--- src/rtl/gpu_pkg.sv ---
// Shared GPU definitions: default field widths, opcodes and the instruction record.
package gpu_pkg;

  localparam int DEF_WIDTH_BITS   = 10;
  localparam int DEF_HEIGHT_BITS  = 9;
  localparam int DEF_CHANNEL_BITS = 8;

  localparam logic [3:0] OP_NOP    = 4'h0;
  localparam logic [3:0] OP_CLEAR  = 4'h1;
  localparam logic [3:0] OP_PIXEL  = 4'h2;
  localparam logic [3:0] OP_LINE   = 4'h3;
  localparam logic [3:0] OP_CIRCLE = 4'h4;
  localparam logic [3:0] OP_RECT   = 4'h5;

  typedef struct packed {
    logic [3:0]                  opcode;
    logic [DEF_WIDTH_BITS-1:0]   x1;
    logic [DEF_HEIGHT_BITS-1:0]  y1;
    logic [DEF_WIDTH_BITS-1:0]   x2;
    logic [DEF_HEIGHT_BITS-1:0]  y2;
    logic [DEF_WIDTH_BITS-1:0]   rad;
    logic [DEF_CHANNEL_BITS-1:0] r;
    logic [DEF_CHANNEL_BITS-1:0] g;
    logic [DEF_CHANNEL_BITS-1:0] b;
    logic [2:0]                  quad;
  } gpu_instr_t;

endpackage

--- src/rtl/gpu_instr_fifo_if.sv ---
// Host/draw-engine side bundle of the instruction queue.
interface gpu_instr_fifo_if
  import gpu_pkg::*;
#(
  parameter int WIDTH_BITS   = DEF_WIDTH_BITS,
  parameter int HEIGHT_BITS  = DEF_HEIGHT_BITS,
  parameter int CHANNEL_BITS = DEF_CHANNEL_BITS
) ();

  logic [3:0]              opcode_i;
  logic [WIDTH_BITS-1:0]   x1_i, x2_i, rad_i;
  logic [HEIGHT_BITS-1:0]  y1_i, y2_i;
  logic [CHANNEL_BITS-1:0] r_i, g_i, b_i;
  logic [2:0]              quad_i;
  logic                    write_enable_i;
  logic                    push_instruction_i;
  logic                    pop_instruction_i;

  logic                    fifo_empty_o;
  logic                    fifo_full_o;
  logic [3:0]              opcode_o;
  logic [WIDTH_BITS-1:0]   x1_o, x2_o, rad_o;
  logic [HEIGHT_BITS-1:0]  y1_o, y2_o;
  logic [CHANNEL_BITS-1:0] r_o, g_o, b_o;
  logic [2:0]              quad_o;

  modport master (
    output opcode_i, x1_i, y1_i, x2_i, y2_i, rad_i, r_i, g_i, b_i, quad_i,
           write_enable_i, push_instruction_i, pop_instruction_i,
    input  fifo_empty_o, fifo_full_o,
           opcode_o, x1_o, y1_o, x2_o, y2_o, rad_o, r_o, g_o, b_o, quad_o
  );

  modport slave (
    input  opcode_i, x1_i, y1_i, x2_i, y2_i, rad_i, r_i, g_i, b_i, quad_i,
           write_enable_i, push_instruction_i, pop_instruction_i,
    output fifo_empty_o, fifo_full_o,
           opcode_o, x1_o, y1_o, x2_o, y2_o, rad_o, r_o, g_o, b_o, quad_o
  );

endinterface

--- src/rtl/gpu_sync_fifo.sv ---
// Generic first-word-fall-through synchronous FIFO; head reads as zero when empty.
module gpu_sync_fifo #(
  parameter int DATA_W = 8,
  parameter int DEPTH  = 8
) (
  input  logic              clk,
  input  logic              rst,
  input  logic              wr_en,
  input  logic [DATA_W-1:0] wr_data,
  input  logic              rd_en,
  output logic [DATA_W-1:0] rd_data,
  output logic              empty,
  output logic              full
);

  localparam int AW = (DEPTH > 1) ? $clog2(DEPTH) : 1;
  localparam logic [AW:0] FULL_CNT = (AW+1)'(DEPTH);

  logic [DEPTH-1:0][DATA_W-1:0] mem_q;
  logic [AW-1:0]                wr_ptr_q, rd_ptr_q;
  logic [AW:0]                  count_q;
  logic                         do_push, do_pop;

  assign empty   = (count_q == '0);
  assign full    = (count_q == FULL_CNT);
  assign do_pop  = rd_en && !empty;
  // A full queue still accepts a push when the head leaves on the same edge.
  assign do_push = wr_en && (!full || do_pop);
  assign rd_data = empty ? '0 : mem_q[rd_ptr_q];

  always_ff @(posedge clk or posedge rst) begin
    if (rst) begin
      mem_q    <= '0;
      wr_ptr_q <= '0;
      rd_ptr_q <= '0;
      count_q  <= '0;
    end else begin
      if (do_push) begin
        mem_q[wr_ptr_q] <= wr_data;
        wr_ptr_q        <= wr_ptr_q + AW'(1);
      end
      if (do_pop) rd_ptr_q <= rd_ptr_q + AW'(1);
      if (do_push && !do_pop)      count_q <= count_q + (AW+1)'(1);
      else if (do_pop && !do_push) count_q <= count_q - (AW+1)'(1);
    end
  end

endmodule

--- src/rtl/gpu_instr_fifo.sv ---
// Instruction queue: host stages one instruction, commits it into the FIFO, engine pops the head.
module gpu_instr_fifo
  import gpu_pkg::*;
#(
  parameter int WIDTH_BITS   = DEF_WIDTH_BITS,
  parameter int HEIGHT_BITS  = DEF_HEIGHT_BITS,
  parameter int CHANNEL_BITS = DEF_CHANNEL_BITS,
  parameter int DEPTH        = 8
) (
  input logic             clk,
  input logic             rst,
  gpu_instr_fifo_if.slave bus
);

  typedef struct packed {
    logic [3:0]              opcode;
    logic [WIDTH_BITS-1:0]   x1;
    logic [HEIGHT_BITS-1:0]  y1;
    logic [WIDTH_BITS-1:0]   x2;
    logic [HEIGHT_BITS-1:0]  y2;
    logic [WIDTH_BITS-1:0]   rad;
    logic [CHANNEL_BITS-1:0] r;
    logic [CHANNEL_BITS-1:0] g;
    logic [CHANNEL_BITS-1:0] b;
    logic [2:0]              quad;
  } instr_t;

  localparam int INSTR_W = $bits(instr_t);

  instr_t               stage_q, stage_d, head;
  logic [INSTR_W-1:0]   head_bits;

  always_comb begin
    stage_d        = '0;
    stage_d.opcode = bus.opcode_i;
    stage_d.x1     = bus.x1_i;
    stage_d.y1     = bus.y1_i;
    stage_d.x2     = bus.x2_i;
    stage_d.y2     = bus.y2_i;
    stage_d.rad    = bus.rad_i;
    stage_d.r      = bus.r_i;
    stage_d.g      = bus.g_i;
    stage_d.b      = bus.b_i;
    stage_d.quad   = bus.quad_i;
  end

  // The FIFO captures stage_q from before the edge, so staging and pushing
  // on the same edge commits the previously staged instruction.
  always_ff @(posedge clk or posedge rst) begin
    if (rst)                     stage_q <= '0;
    else if (bus.write_enable_i) stage_q <= stage_d;
  end

  gpu_sync_fifo #(
    .DATA_W (INSTR_W),
    .DEPTH  (DEPTH)
  ) u_fifo (
    .clk     (clk),
    .rst     (rst),
    .wr_en   (bus.push_instruction_i),
    .wr_data (stage_q),
    .rd_en   (bus.pop_instruction_i),
    .rd_data (head_bits),
    .empty   (bus.fifo_empty_o),
    .full    (bus.fifo_full_o)
  );

  assign head = instr_t'(head_bits);

  always_comb begin
    bus.opcode_o = head.opcode;
    bus.x1_o     = head.x1;
    bus.y1_o     = head.y1;
    bus.x2_o     = head.x2;
    bus.y2_o     = head.y2;
    bus.rad_o    = head.rad;
    bus.r_o      = head.r;
    bus.g_o      = head.g;
    bus.b_o      = head.b;
    bus.quad_o   = head.quad;
  end

endmodule

--- src/flat_wrapper.sv ---
// flat-port wrapper written by rule: the top's interface ports become plain ports
module gpu_instr_fifo_flat import gpu_pkg::*;
#(
  parameter int WIDTH_BITS   = DEF_WIDTH_BITS,
  parameter int HEIGHT_BITS  = DEF_HEIGHT_BITS,
  parameter int CHANNEL_BITS = DEF_CHANNEL_BITS,
  parameter int DEPTH        = 8
)
  (clk, rst, bus_opcode_i, bus_x1_i, bus_y1_i, bus_x2_i, bus_y2_i, bus_rad_i, bus_r_i, bus_g_i, bus_b_i, bus_quad_i, bus_write_enable_i, bus_push_instruction_i, bus_pop_instruction_i, bus_fifo_empty_o, bus_fifo_full_o, bus_opcode_o, bus_x1_o, bus_y1_o, bus_x2_o, bus_y2_o, bus_rad_o, bus_r_o, bus_g_o, bus_b_o, bus_quad_o);
  gpu_instr_fifo_if #(.WIDTH_BITS(WIDTH_BITS), .HEIGHT_BITS(HEIGHT_BITS), .CHANNEL_BITS(CHANNEL_BITS)) bus_i ();
  input logic clk;
  input logic rst;
  input wire logic [$bits(bus_i.opcode_i)-1:0] bus_opcode_i;
  input wire logic [$bits(bus_i.x1_i)-1:0] bus_x1_i;
  input wire logic [$bits(bus_i.y1_i)-1:0] bus_y1_i;
  input wire logic [$bits(bus_i.x2_i)-1:0] bus_x2_i;
  input wire logic [$bits(bus_i.y2_i)-1:0] bus_y2_i;
  input wire logic [$bits(bus_i.rad_i)-1:0] bus_rad_i;
  input wire logic [$bits(bus_i.r_i)-1:0] bus_r_i;
  input wire logic [$bits(bus_i.g_i)-1:0] bus_g_i;
  input wire logic [$bits(bus_i.b_i)-1:0] bus_b_i;
  input wire logic [$bits(bus_i.quad_i)-1:0] bus_quad_i;
  input wire logic [$bits(bus_i.write_enable_i)-1:0] bus_write_enable_i;
  input wire logic [$bits(bus_i.push_instruction_i)-1:0] bus_push_instruction_i;
  input wire logic [$bits(bus_i.pop_instruction_i)-1:0] bus_pop_instruction_i;
  output wire logic [$bits(bus_i.fifo_empty_o)-1:0] bus_fifo_empty_o;
  output wire logic [$bits(bus_i.fifo_full_o)-1:0] bus_fifo_full_o;
  output wire logic [$bits(bus_i.opcode_o)-1:0] bus_opcode_o;
  output wire logic [$bits(bus_i.x1_o)-1:0] bus_x1_o;
  output wire logic [$bits(bus_i.y1_o)-1:0] bus_y1_o;
  output wire logic [$bits(bus_i.x2_o)-1:0] bus_x2_o;
  output wire logic [$bits(bus_i.y2_o)-1:0] bus_y2_o;
  output wire logic [$bits(bus_i.rad_o)-1:0] bus_rad_o;
  output wire logic [$bits(bus_i.r_o)-1:0] bus_r_o;
  output wire logic [$bits(bus_i.g_o)-1:0] bus_g_o;
  output wire logic [$bits(bus_i.b_o)-1:0] bus_b_o;
  output wire logic [$bits(bus_i.quad_o)-1:0] bus_quad_o;
  assign bus_i.opcode_i = bus_opcode_i;
  assign bus_i.x1_i = bus_x1_i;
  assign bus_i.y1_i = bus_y1_i;
  assign bus_i.x2_i = bus_x2_i;
  assign bus_i.y2_i = bus_y2_i;
  assign bus_i.rad_i = bus_rad_i;
  assign bus_i.r_i = bus_r_i;
  assign bus_i.g_i = bus_g_i;
  assign bus_i.b_i = bus_b_i;
  assign bus_i.quad_i = bus_quad_i;
  assign bus_i.write_enable_i = bus_write_enable_i;
  assign bus_i.push_instruction_i = bus_push_instruction_i;
  assign bus_i.pop_instruction_i = bus_pop_instruction_i;
  assign bus_fifo_empty_o = bus_i.fifo_empty_o;
  assign bus_fifo_full_o = bus_i.fifo_full_o;
  assign bus_opcode_o = bus_i.opcode_o;
  assign bus_x1_o = bus_i.x1_o;
  assign bus_y1_o = bus_i.y1_o;
  assign bus_x2_o = bus_i.x2_o;
  assign bus_y2_o = bus_i.y2_o;
  assign bus_rad_o = bus_i.rad_o;
  assign bus_r_o = bus_i.r_o;
  assign bus_g_o = bus_i.g_o;
  assign bus_b_o = bus_i.b_o;
  assign bus_quad_o = bus_i.quad_o;
  gpu_instr_fifo #(.WIDTH_BITS(WIDTH_BITS), .HEIGHT_BITS(HEIGHT_BITS), .CHANNEL_BITS(CHANNEL_BITS), .DEPTH(DEPTH)) u_core (.clk(clk), .rst(rst), .bus(bus_i));
endmodule
--- config.mk ---
export PLATFORM = ihp-sg13g2
export DESIGN_NAME = gpu_instr_fifo_flat
export DESIGN_NICKNAME = d
export VERILOG_FILES = /design/src/rtl/gpu_pkg.sv /design/src/rtl/gpu_instr_fifo_if.sv /design/src/rtl/gpu_sync_fifo.sv /design/src/rtl/gpu_instr_fifo.sv /design/src/flat_wrapper.sv
export SDC_FILE = /design/constraint.sdc
export NUM_CORES = 1
export LEC_CHECK = 0
export BUFFER_PORTS_ARGS = -buffer_cell sg13g2_buf_2
export CAP_MARGIN = 20
export CORE_MARGIN = 24
export CORE_UTILIZATION = 60
export DETAILED_ROUTE_END_ITERATION = 10
export GPL_TIMING_DRIVEN = 0
export PLACE_DENSITY = 0.89
export SLEW_MARGIN = 20
export SYNTH_ARGS = -nofsm -noshare
export SYNTH_HDL_FRONTEND = slang
export SYNTH_SLANG_ARGS = --single-unit
--- constraint.sdc ---
create_clock -name clk -period 16.7 [get_ports clk]
set_input_delay 0.835 -clock clk [delete_from_list [all_inputs] [get_ports clk]]
set_output_delay 0.835 -clock clk [all_outputs]
set_load 0.01 [all_outputs]
**Yosys cells after proc, flatten, opt, wreduce, memory -nomap -nowiden**

Index checks and enable logic that the tools add are counted.
Widths: inputs -> output; s select.

- Bits in registers: 721
- Input bits: 84
- Logic and storage cells: 49
- Output and inout port bits: 81

- $add $sub $neg: 4
- Reduce and logical (&&, ||, !) cells: 12
- Magnitude comparators: 3
- Equal/unequal tests: 1
- Multiplexer cells: 8

Operators with widths:

| kind | count |
|---|---|
| $bwmux 632 | 1 |
| $bmux 79 s3 | 1 |
| $demux 79 s3 | 1 |
| $mux 79 | 3 |
| $lt 3x4->1 const B | 2 |
| $mux 4 | 2 |
| $add 3x1->3 const B | 2 |
| $logic_and 1x1->1 | 5 |
| $add 4x1->4 const B | 1 |
| $eq 4x4->1 const B | 1 |
| $logic_not 1->1 | 4 |
| $logic_not 4->1 | 1 |
| $sub 4x1->4 const B | 1 |
| $ge 3x1->1 const B | 1 |
| $reduce_bool 2->1 | 1 |
| $logic_or 1x1->1 | 1 |

**Logic depth before layout (Yosys ltp)**

Gate-level depths: netlist (run 1).

- Depth in word-level cells: 9
- Mapped depth: 9
- Gate-level depth less buffers: 4

**Modules after synthesis**

Synthesis (run 1) repeated with hierarchy kept, for this count alone.

- Cells, all modules: 2045
- Area total of the unflattened synthesis: 59558.2 µm²

By module, submodules not included:

| module | times used | sequential area each (µm²) | area an instance (µm²) | cells each |
|---|---|---|---|---|
| gpu_sync_fifo | 1 | 31450.8 | 53955.3 | 1877 |
| gpu_instr_fifo | 1 | 3870.1 | 5602.9 | 168 |

**Worst setup path before layout (run 1)**

OpenSTA, ideal clock, no wires.

- Path kind: register -> output
- Start point: register u_core.u_fifo.rd_ptr_q[0]
- End point: output bus_b_o[5]
- Data required time: 15.865 ns
- Buffers on the path: 3
- Arrival time: 0.945 ns
- Path slack: 14.920 ns
- Cell stages (with the launch flop): 7
- Cells stage by stage: dfrbpq_1 -> buf_1 -> buf_2 -> buf_2 -> mux4_1 -> a22oi_1 -> inv_1

- Cells in the longest elaborated chain, start to end: 3

Ends and longest elaborated chain:

| what | RTL line | RTL |
|---|---|---|
| from (decl) | gpu_sync_fifo.sv:20 | `logic [AW-1:0] wr_ptr_q, rd_ptr_q;` |
| from (signal assigned) | gpu_sync_fifo.sv:42 | `if (do_pop) rd_ptr_q <= rd_ptr_q + AW'(1);` |
| $bmux 79 s3 | gpu_sync_fifo.sv:29 | `assign rd_data = empty ? '0 : mem_q[rd_ptr_q];` |
| $mux 79 (implied by the code) | gpu_sync_fifo.sv:29 |  |
| $mux 79 | gpu_sync_fifo.sv:29 |  |
| to (decl) | flat_wrapper.sv:36 | `output wire logic [$bits(bus_i.b_o)-1:0] bus_b_o;` |

Every way passes these cells. The select of a mux whose other input is x is not followed.

**Worst setup path after layout (run 1)**

- Start point: register u_core.u_fifo.count_q[2]
- End point: output bus_opcode_o[1]

- Cells in the longest elaborated chain, start to end: 2

Ends and longest elaborated chain:

| what | RTL line | RTL |
|---|---|---|
| from (decl) | gpu_sync_fifo.sv:21 | `logic [AW:0] count_q;` |
| from (signal assigned) | gpu_sync_fifo.sv:43 | `if (do_push && !do_pop) count_q <= count_q + (AW+1)'(1);` |
| from (signal assigned) | gpu_sync_fifo.sv:44 | `else if (do_pop && !do_push) count_q <= count_q - (AW+1)'(1);` |
| $logic_not 4->1 | gpu_sync_fifo.sv:24 | `assign empty = (count_q == '0);` |
| $mux 79 | gpu_sync_fifo.sv:29 |  |
| to (decl) | flat_wrapper.sv:28 | `output wire logic [$bits(bus_i.opcode_o)-1:0] bus_opcode_o;` |

Every way passes these cells.

==> flow_metrics.py, run 1 <==
metrics = {
    "run_status": {
        "outcome": "complete, but fails checks",
        "violations": "max-fanout violations",
    },
    "placement": {
        "dp_slack_ns": 13.85,
        "dp.cells": 2540,
        "gp_congestion": 0.508,
        "place_area_um2": 63400,
        "dp_hpwl_mm": 87.8,
        "numPortBuffers": 162,
    },
    "logic_synthesis": {
        "synth.cell_area_um2": 59500,
        "synth_area_leader_cell": "dfrbpq_1",
        "ys_ff_latch": 721,
        "ys_seq_area_share_pct": 59.4,
        "ys_top_cells_by_area": "dfrbpq_1, mux2_1, mux4_1",
        "synth_fp_nets": 2129,
        "synthCells": 2045,
        "syn_avg_cell_area_um2": 29.1,
        "synth_top_area_share_pct": 59.4,
        "synth.distinct_cells": 30,
        "yosysWarnings": 1,
    },
    "global_routing": {
        "grt_usage_pct": 12.0,
        "antenna_found_initial": 0,
        "grt_max_degree": 17,
        "grt_pass1_vias": 21441,
        "grt_overflow": 0,
        "grt_first_pass_wirelength_mm": 181,
    },
    "min_path": {
        "hp-class": "reg2reg",
        "hold_depth": 1,
        "min_from": "u_core.u_fifo.rd_ptr_q[2]",
        "hold_end": "u_core.u_fifo.rd_ptr_q[2]",
    },
    "pwr": {
        "leakagePower_nw": 2490,
        "power.density_nw_per_um2": 108,
        "irDropWorstVdd_uv": 1220,
        "p_total_mw": 7.39,
    },
    "finish": {
        "insertedDiodeCount": 0,
        "final_cell_mix": "dfrbpq_1, mux2_1, buf_1",
        "drive_gt1_share_pct": 15.4,
        "area_growth_syn_to_layout_pct": 15.2,
        "final_common_cell": "dfrbpq_1",
        "final_area_um2": 68600,
        "instances_no_fill": 2656,
        "final_nets": 2735,
    },
    "flow_run": {
        "drv_cap": 0,
    },
    "cts": {
        "cts.sinks": 721,
        "postCtsSetupRepairBufs": 0,
        "root_buffer": "buf_16",
        "cts_resized": 0,
        "cts_tree": "done",
        "clock_latency_ns": 0.35,
        "cts_max_level": 4,
        "numCtsBuffers": 108,
        "holdBufCountCts": 0,
        "cts_buffer_depth": 3,
        "cts.clk_slew.worst_paths_ns": 0.02,
    },
    "critical_path": {
        "endpoint_kind": "primary output",
        "r2r-start": "u_core.u_fifo.count_q[2]",
        "arrival_ns": 2.33,
        "ff2ff_path_depth": 13,
        "worstPathRequired_ns": 15.87,
        "crit_fanout": 8,
        "ff2ff_setup_slack_ns": 14.18,
        "start_kind": "register",
        "crit_type": "reg2out",
        "r2r-end": "u_core.u_fifo.mem_q[480]",
    },
    "die": {
        "die-height_um": 363,
        "die_area_um2": 132000,
        "dieWidth_um": 363,
        "ios": 165,
        "start_util_pct": 61.0,
        "row_count": 82,
        "coreArea_um2": 97600,
        "well_tap_count": 0,
    },
    "timing": {
        "period_needed_ns": 3.17,
        "setup_slack_ns": 13.53,
        "worst_pin_slew_ns": 0.547,
        "finalClockSkew_ns": 0.0179,
        "rsz0062_at_grt": "false",
        "finalCritPeriodShare_pct": 19.0,
        "hold_violations": 0,
        "maxSlewHeadroom_pct": 78.2,
        "slew_viol_final": 0,
        "drv_fanout": 1,
        "setup_viol": 0,
        "fin_tns_setup_ns": 0,
        "fmax_mhz": 315,
    },
    "drt": {
        "route.metal3.wl_mm": 51.8,
        "wl_metal2_mm": 65.8,
        "avgViaCountPerCell": 7.52,
        "drcViolationCount": 0,
        "drt_iter0_drc": 1257,
        "wl_per_cell_um": 46.1,
        "num_vias": 19962,
        "wl_metal4_mm": 4.63,
        "first_pass_iters": 4,
        "ant_nets": 0,
        "routed_wl_mm": 122,
    },
}
[cells by family (layout without fill, tap and decap cells)]
| group | after synthesis | count (layout) | share of synthesized area (%) |
|---|---|---|---|
| muxes | 871 | 871 | 31.9 |
| DFF | 721 | 721 | 59.4 |
| buffers and inverters | 310 | 921 | 6.16 |
| AOI/OAI and AO/OA | 88 | 88 | 1.59 |
| and+or+nand+nor | 49 | 49 | 0.893 |
| xor gates and xnor gates | 6 | 6 | 0.146 |
[per-stage QoR]
stage | hold WS, ns | util, %
2_1_floorplan | 0.269 | -
3_3_place_gp | 0.280 | 62.5
3_5_place_dp | 0.297 | 65.0
4_1_cts | 0.306 | 70.3
5_1_grt | 0.324 | 70.3
6_report | 0.304 | 70.3
[worst max-delay path, cell delays in order, from the launching register on]
cell and delay [ns]:
dfrbpq_1 0.21, buf_16 0.09, buf_1 0.15, nor4_2 0.10, nor2b_1 0.07, buf_4 0.18, buf_8 0.11, buf_1 0.29
buf_8 0.17, buf_1 0.25, a22oi_1 0.17, inv_1 0.10, buf_2 0.11
[registers in the layout (all words and copies together), names as in the netlist]
name                    cells
u_core.u_fifo.mem_q       632
u_core.stage_q             79
u_core.u_fifo.count_q       4
u_core.u_fifo.rd_ptr_q      3
u_core.u_fifo.wr_ptr_q      3
[cells in the mapped netlist]
cell        n
xor2_1      2
nand2_1     9
nand3b_1    2
mux2_1    713
nand2b_2    1
a21oi_1     2
inv_2       1
nor2_1      9
nor3_2      1
a21o_1      2
buf_4      20
nand2b_1    4
dfrbpq_1  721
nor3_1      4
nand4_1     2
nor2b_1     3
inv_1      80
buf_2      39
buf_16     13
xnor2_1     4
mux4_1    158
or3_1       2
buf_1     105
nor4_2      6
buf_8      52
nand3_1     4
o21ai_1     4
or4_2       1
a22oi_1    80
or4_1       1
[cell type report]
type	count	area, um^2
Multi-Input combinational cell	1014	20500
Timing Repair Buffer	496	3890
Clock inverter	1	5.44
Inverter	81	443
Sequential cell	721	35300
Clock buffer	114	5170
Buffer	229	3220
Fill cell	3579	29000
[worst max-delay path by stage]
| stage | endpoint | slack [ns] | startpoint |
|---|---|---|---|
| 4_1_cts | bus_opcode_o[1] | 13.55 | u_core.u_fifo.count_q[2] |
| 3_3_place_gp | u_core.u_fifo.mem_q[5] | 0.27 | rst |
| 3_5_place_dp | u_core.u_fifo.mem_q[480] | 13.85 | bus_pop_instruction_i |
| 2_1_floorplan | u_core.stage_q[0] | 3.57 | rst |
| 5_1_grt | bus_x1_o[8] | 13.40 | u_core.u_fifo.count_q[2] |
| 6_report | bus_opcode_o[1] | 13.53 | u_core.u_fifo.count_q[2] |
[routing by layer]
layer / share of wire (%) / vias up / GRT usage, %
Metal1: - / 9449 / -
Metal2: 54 / 9957 / 30.5
Metal3: 42 / 548 / 18.1
Metal4: 3.8 / 8 / 0.532
Metal5: 0.057 / - / 0
[power by group]
part	switching [mW]	internal (mW)	total [mW]
clock network	0.511	0.990	1.50
logic	0.934	1.26	2.19
registers	0.288	3.41	3.69
Power figures use the tool's default switching activity.
==> inputs of run 2 (changes only) <==
--- a/config.mk
+++ b/config.mk
@@ -8,10 +8,10 @@
 export BUFFER_PORTS_ARGS = -buffer_cell sg13g2_buf_2
 export CAP_MARGIN = 20
 export CORE_MARGIN = 24
-export CORE_UTILIZATION = 60
+export CORE_UTILIZATION = 54
 export DETAILED_ROUTE_END_ITERATION = 10
 export GPL_TIMING_DRIVEN = 0
-export PLACE_DENSITY = 0.89
+export PLACE_DENSITY = 0.85
 export SLEW_MARGIN = 20
 export SYNTH_ARGS = -nofsm -noshare
 export SYNTH_HDL_FRONTEND = slang
==> constraint.sdc (replaced) <==
create_clock -name clk -period 2.8 [get_ports clk]
set_input_delay 0.14 -clock clk [delete_from_list [all_inputs] [get_ports clk]]
set_output_delay 0.14 -clock clk [all_outputs]
set_load 0.01 [all_outputs]
==> flow_metrics.py, run 2 (synthesized netlist as in run 1, its figures left out) <==
metrics = {
    "timing": {
        "drv_fanout": 1,
        "setup_slack_ns": 0.265,
        "slew_viol_final": 0,
        "hold_violations": 0,
        "fmax_mhz": 394,
        "worst_pin_slew_ns": 0.589,
        "setup_viol": 0,
        "maxSlewHeadroom_pct": 76.5,
        "rsz0062_at_grt": "false",
        "fin_tns_setup_ns": 0,
        "period_needed_ns": 2.54,
        "whs_ns": 0.0961,
        "finalCritPeriodShare_pct": 90.5,
        "finalClockSkew_ns": 0.00663,
    },
    "cts": {
        "cts_resized": 0,
        "postCtsSetupRepairBufs": 0,
        "cts.sinks": 721,
        "cts_buffer_depth": 3,
        "cts_max_level": 4,
        "cts_tree": "done",
        "root_buffer": "buf_16",
        "numCtsBuffers": 108,
        "cts.clk_slew.worst_paths_ns": 0.02,
        "clock_latency_ns": 0.34,
    },
    "min_path": {
        "hold_end": "u_core.u_fifo.wr_ptr_q[1]",
        "hold_depth": 4,
        "min_from": "bus_push_instruction_i",
        "hp-class": "in2reg",
    },
    "critical_path": {
        "crit_type": "reg2out",
        "crit_chain": "buf_16 > buf_1 > nor4_2 > nor2b_1 > buf_4 > buf_8 > buf_1 > buf_8 > buf_1 > a22oi_1 > inv_1 > buf_2",
        "crit_fanout": 8,
        "worstPathRequired_ns": 2.66,
        "startpoint": "u_core.u_fifo.count_q[2]",
        "ff2ff_path_depth": 13,
        "cp_common_cell": "buf_1",
        "crit_slowest_cell": "nor4_2",
        "critical-path-max-stage-delay_ns": 0.29,
        "path_buf_inv": 9,
        "cp_top_family": "buffers and inverters",
        "ff2ff_setup_slack_ns": 0.32,
        "start_kind": "register",
        "arrival_ns": 2.40,
        "r2r-start": "u_core.u_fifo.count_q[2]",
        "r2r-end": "u_core.u_fifo.mem_q[552]",
        "endpoint_kind": "primary output",
    },
    "die": {
        "ios": 165,
        "die_area_um2": 144000,
        "dieWidth_um": 380,
        "row_count": 87,
        "start_util_pct": 54.6,
        "well_tap_count": 0,
        "die-height_um": 380,
        "coreArea_um2": 109000,
    },
    "pwr": {
        "power.density_nw_per_um2": 629,
        "irDropWorstVdd_uv": 10400,
        "leakagePower_nw": 3130,
        "p_total_mw": 44.0,
    },
    "global_routing": {
        "grt_pass1_vias": 21602,
        "grt_usage_pct": 10.7,
        "grt_first_pass_wirelength_mm": 177,
        "antenna_found_initial": 0,
        "grt_overflow": 0,
        "grt_max_degree": 17,
    },
    "finish": {
        "fin_util_pct": 64.1,
        "largest_reg_flops": 632,
        "drive_gt1_share_pct": 15.0,
        "final_nets": 2814,
        "largestRegisters": "u_core.u_fifo.mem_q x632, u_core.stage_q x79, u_core.u_fifo.count_q x4",
        "regArea_um2": 35300,
        "fillers": 4527,
        "area_growth_syn_to_layout_pct": 17.4,
        "final_cell_mix": "dfrbpq_1, mux2_1, buf_1",
        "insertedDiodeCount": 0,
        "top_register": "u_core.u_fifo.mem_q",
        "final_common_cell": "dfrbpq_1",
        "multi_input_area_um2": 20500,
    },
    "placement": {
        "gp_congestion": 0.489,
        "dp_slack_ns": 0.353,
        "dp_hpwl_mm": 87.4,
        "numPortBuffers": 162,
    },
    "run_status": {
        "violations": "max-fanout violations",
        "outcome": "complete, but fails checks",
    },
    "drt": {
        "wl_metal4_mm": 2.76,
        "routed_wl_mm": 120,
        "wl_per_cell_um": 43.8,
        "drt_iter0_drc": 1110,
        "drcViolationCount": 0,
        "first_pass_iters": 5,
        "avgViaCountPerCell": 7.20,
        "route.metal3.wl_mm": 52.0,
        "wl_metal2_mm": 64.9,
        "num_vias": 19682,
        "ant_nets": 0,
    },
    "flow_run": {
        "drv_cap": 0,
    },
}
run 2: worst min-delay path, stage by stage:
cell and delay, ns:
buf_2 0.10, nand2_1 0.07, nor2_1 0.05, xnor2_1 0.05
run 2: layer usage:
layer / vias up / global-route usage [%] / share of wire [%]
Metal1: 9643 / - / -
Metal2: 9670 / 26.6 / 54
Metal3: 366 / 16.8 / 43
Metal4: 3 / 0.172 / 2.3
Metal5: - / 0.0425 / 0.053
run 2: through the flow:
step	instance area [um^2]	std cells
2_1_floorplan	59500	2045
4_1_cts	69800	2732
3_5_place_dp	63400	2541
5_1_grt	69900	2735
6_report	69900	2735
3_3_place_gp	61000	2207
run 2: worst max-delay path by stage:
stage / endpoint / slack [ns] / cells after the start
global route: bus_x1_o[7] / 0.08 / 12
finish: bus_x1_o[7] / 0.26 / 12
detailed placement: u_core.u_fifo.mem_q[477] / 0.35 / 13
CTS: bus_x1_o[7] / 0.28 / 12
global placement: u_core.stage_q[31] / 0.009 / 2
floorplan: u_core.stage_q[0] / 0.89 / 1
run 2: layout make-up:
class                      instances  share of cell area (%)
clock buffer                     114                    7.40
multi-input combinational       1014                    29.4
clock inverter                     1                 0.00779
buffer                           229                    4.61
inverter                          81                   0.652
sequential                       721                    50.5
timing repair buffer             575                    7.42
run 2: where the power goes:
part / internal (mW) / switching [mW]
Sequential: 20.3 / 1.66
Combinational: 7.55 / 5.49
Clock: 5.91 / 3.02
run 2: repair_timing:
action,CTS,global route
hold buffers,76,3
hold endpoints to repair,76,3
setup endpoints to repair,0,0
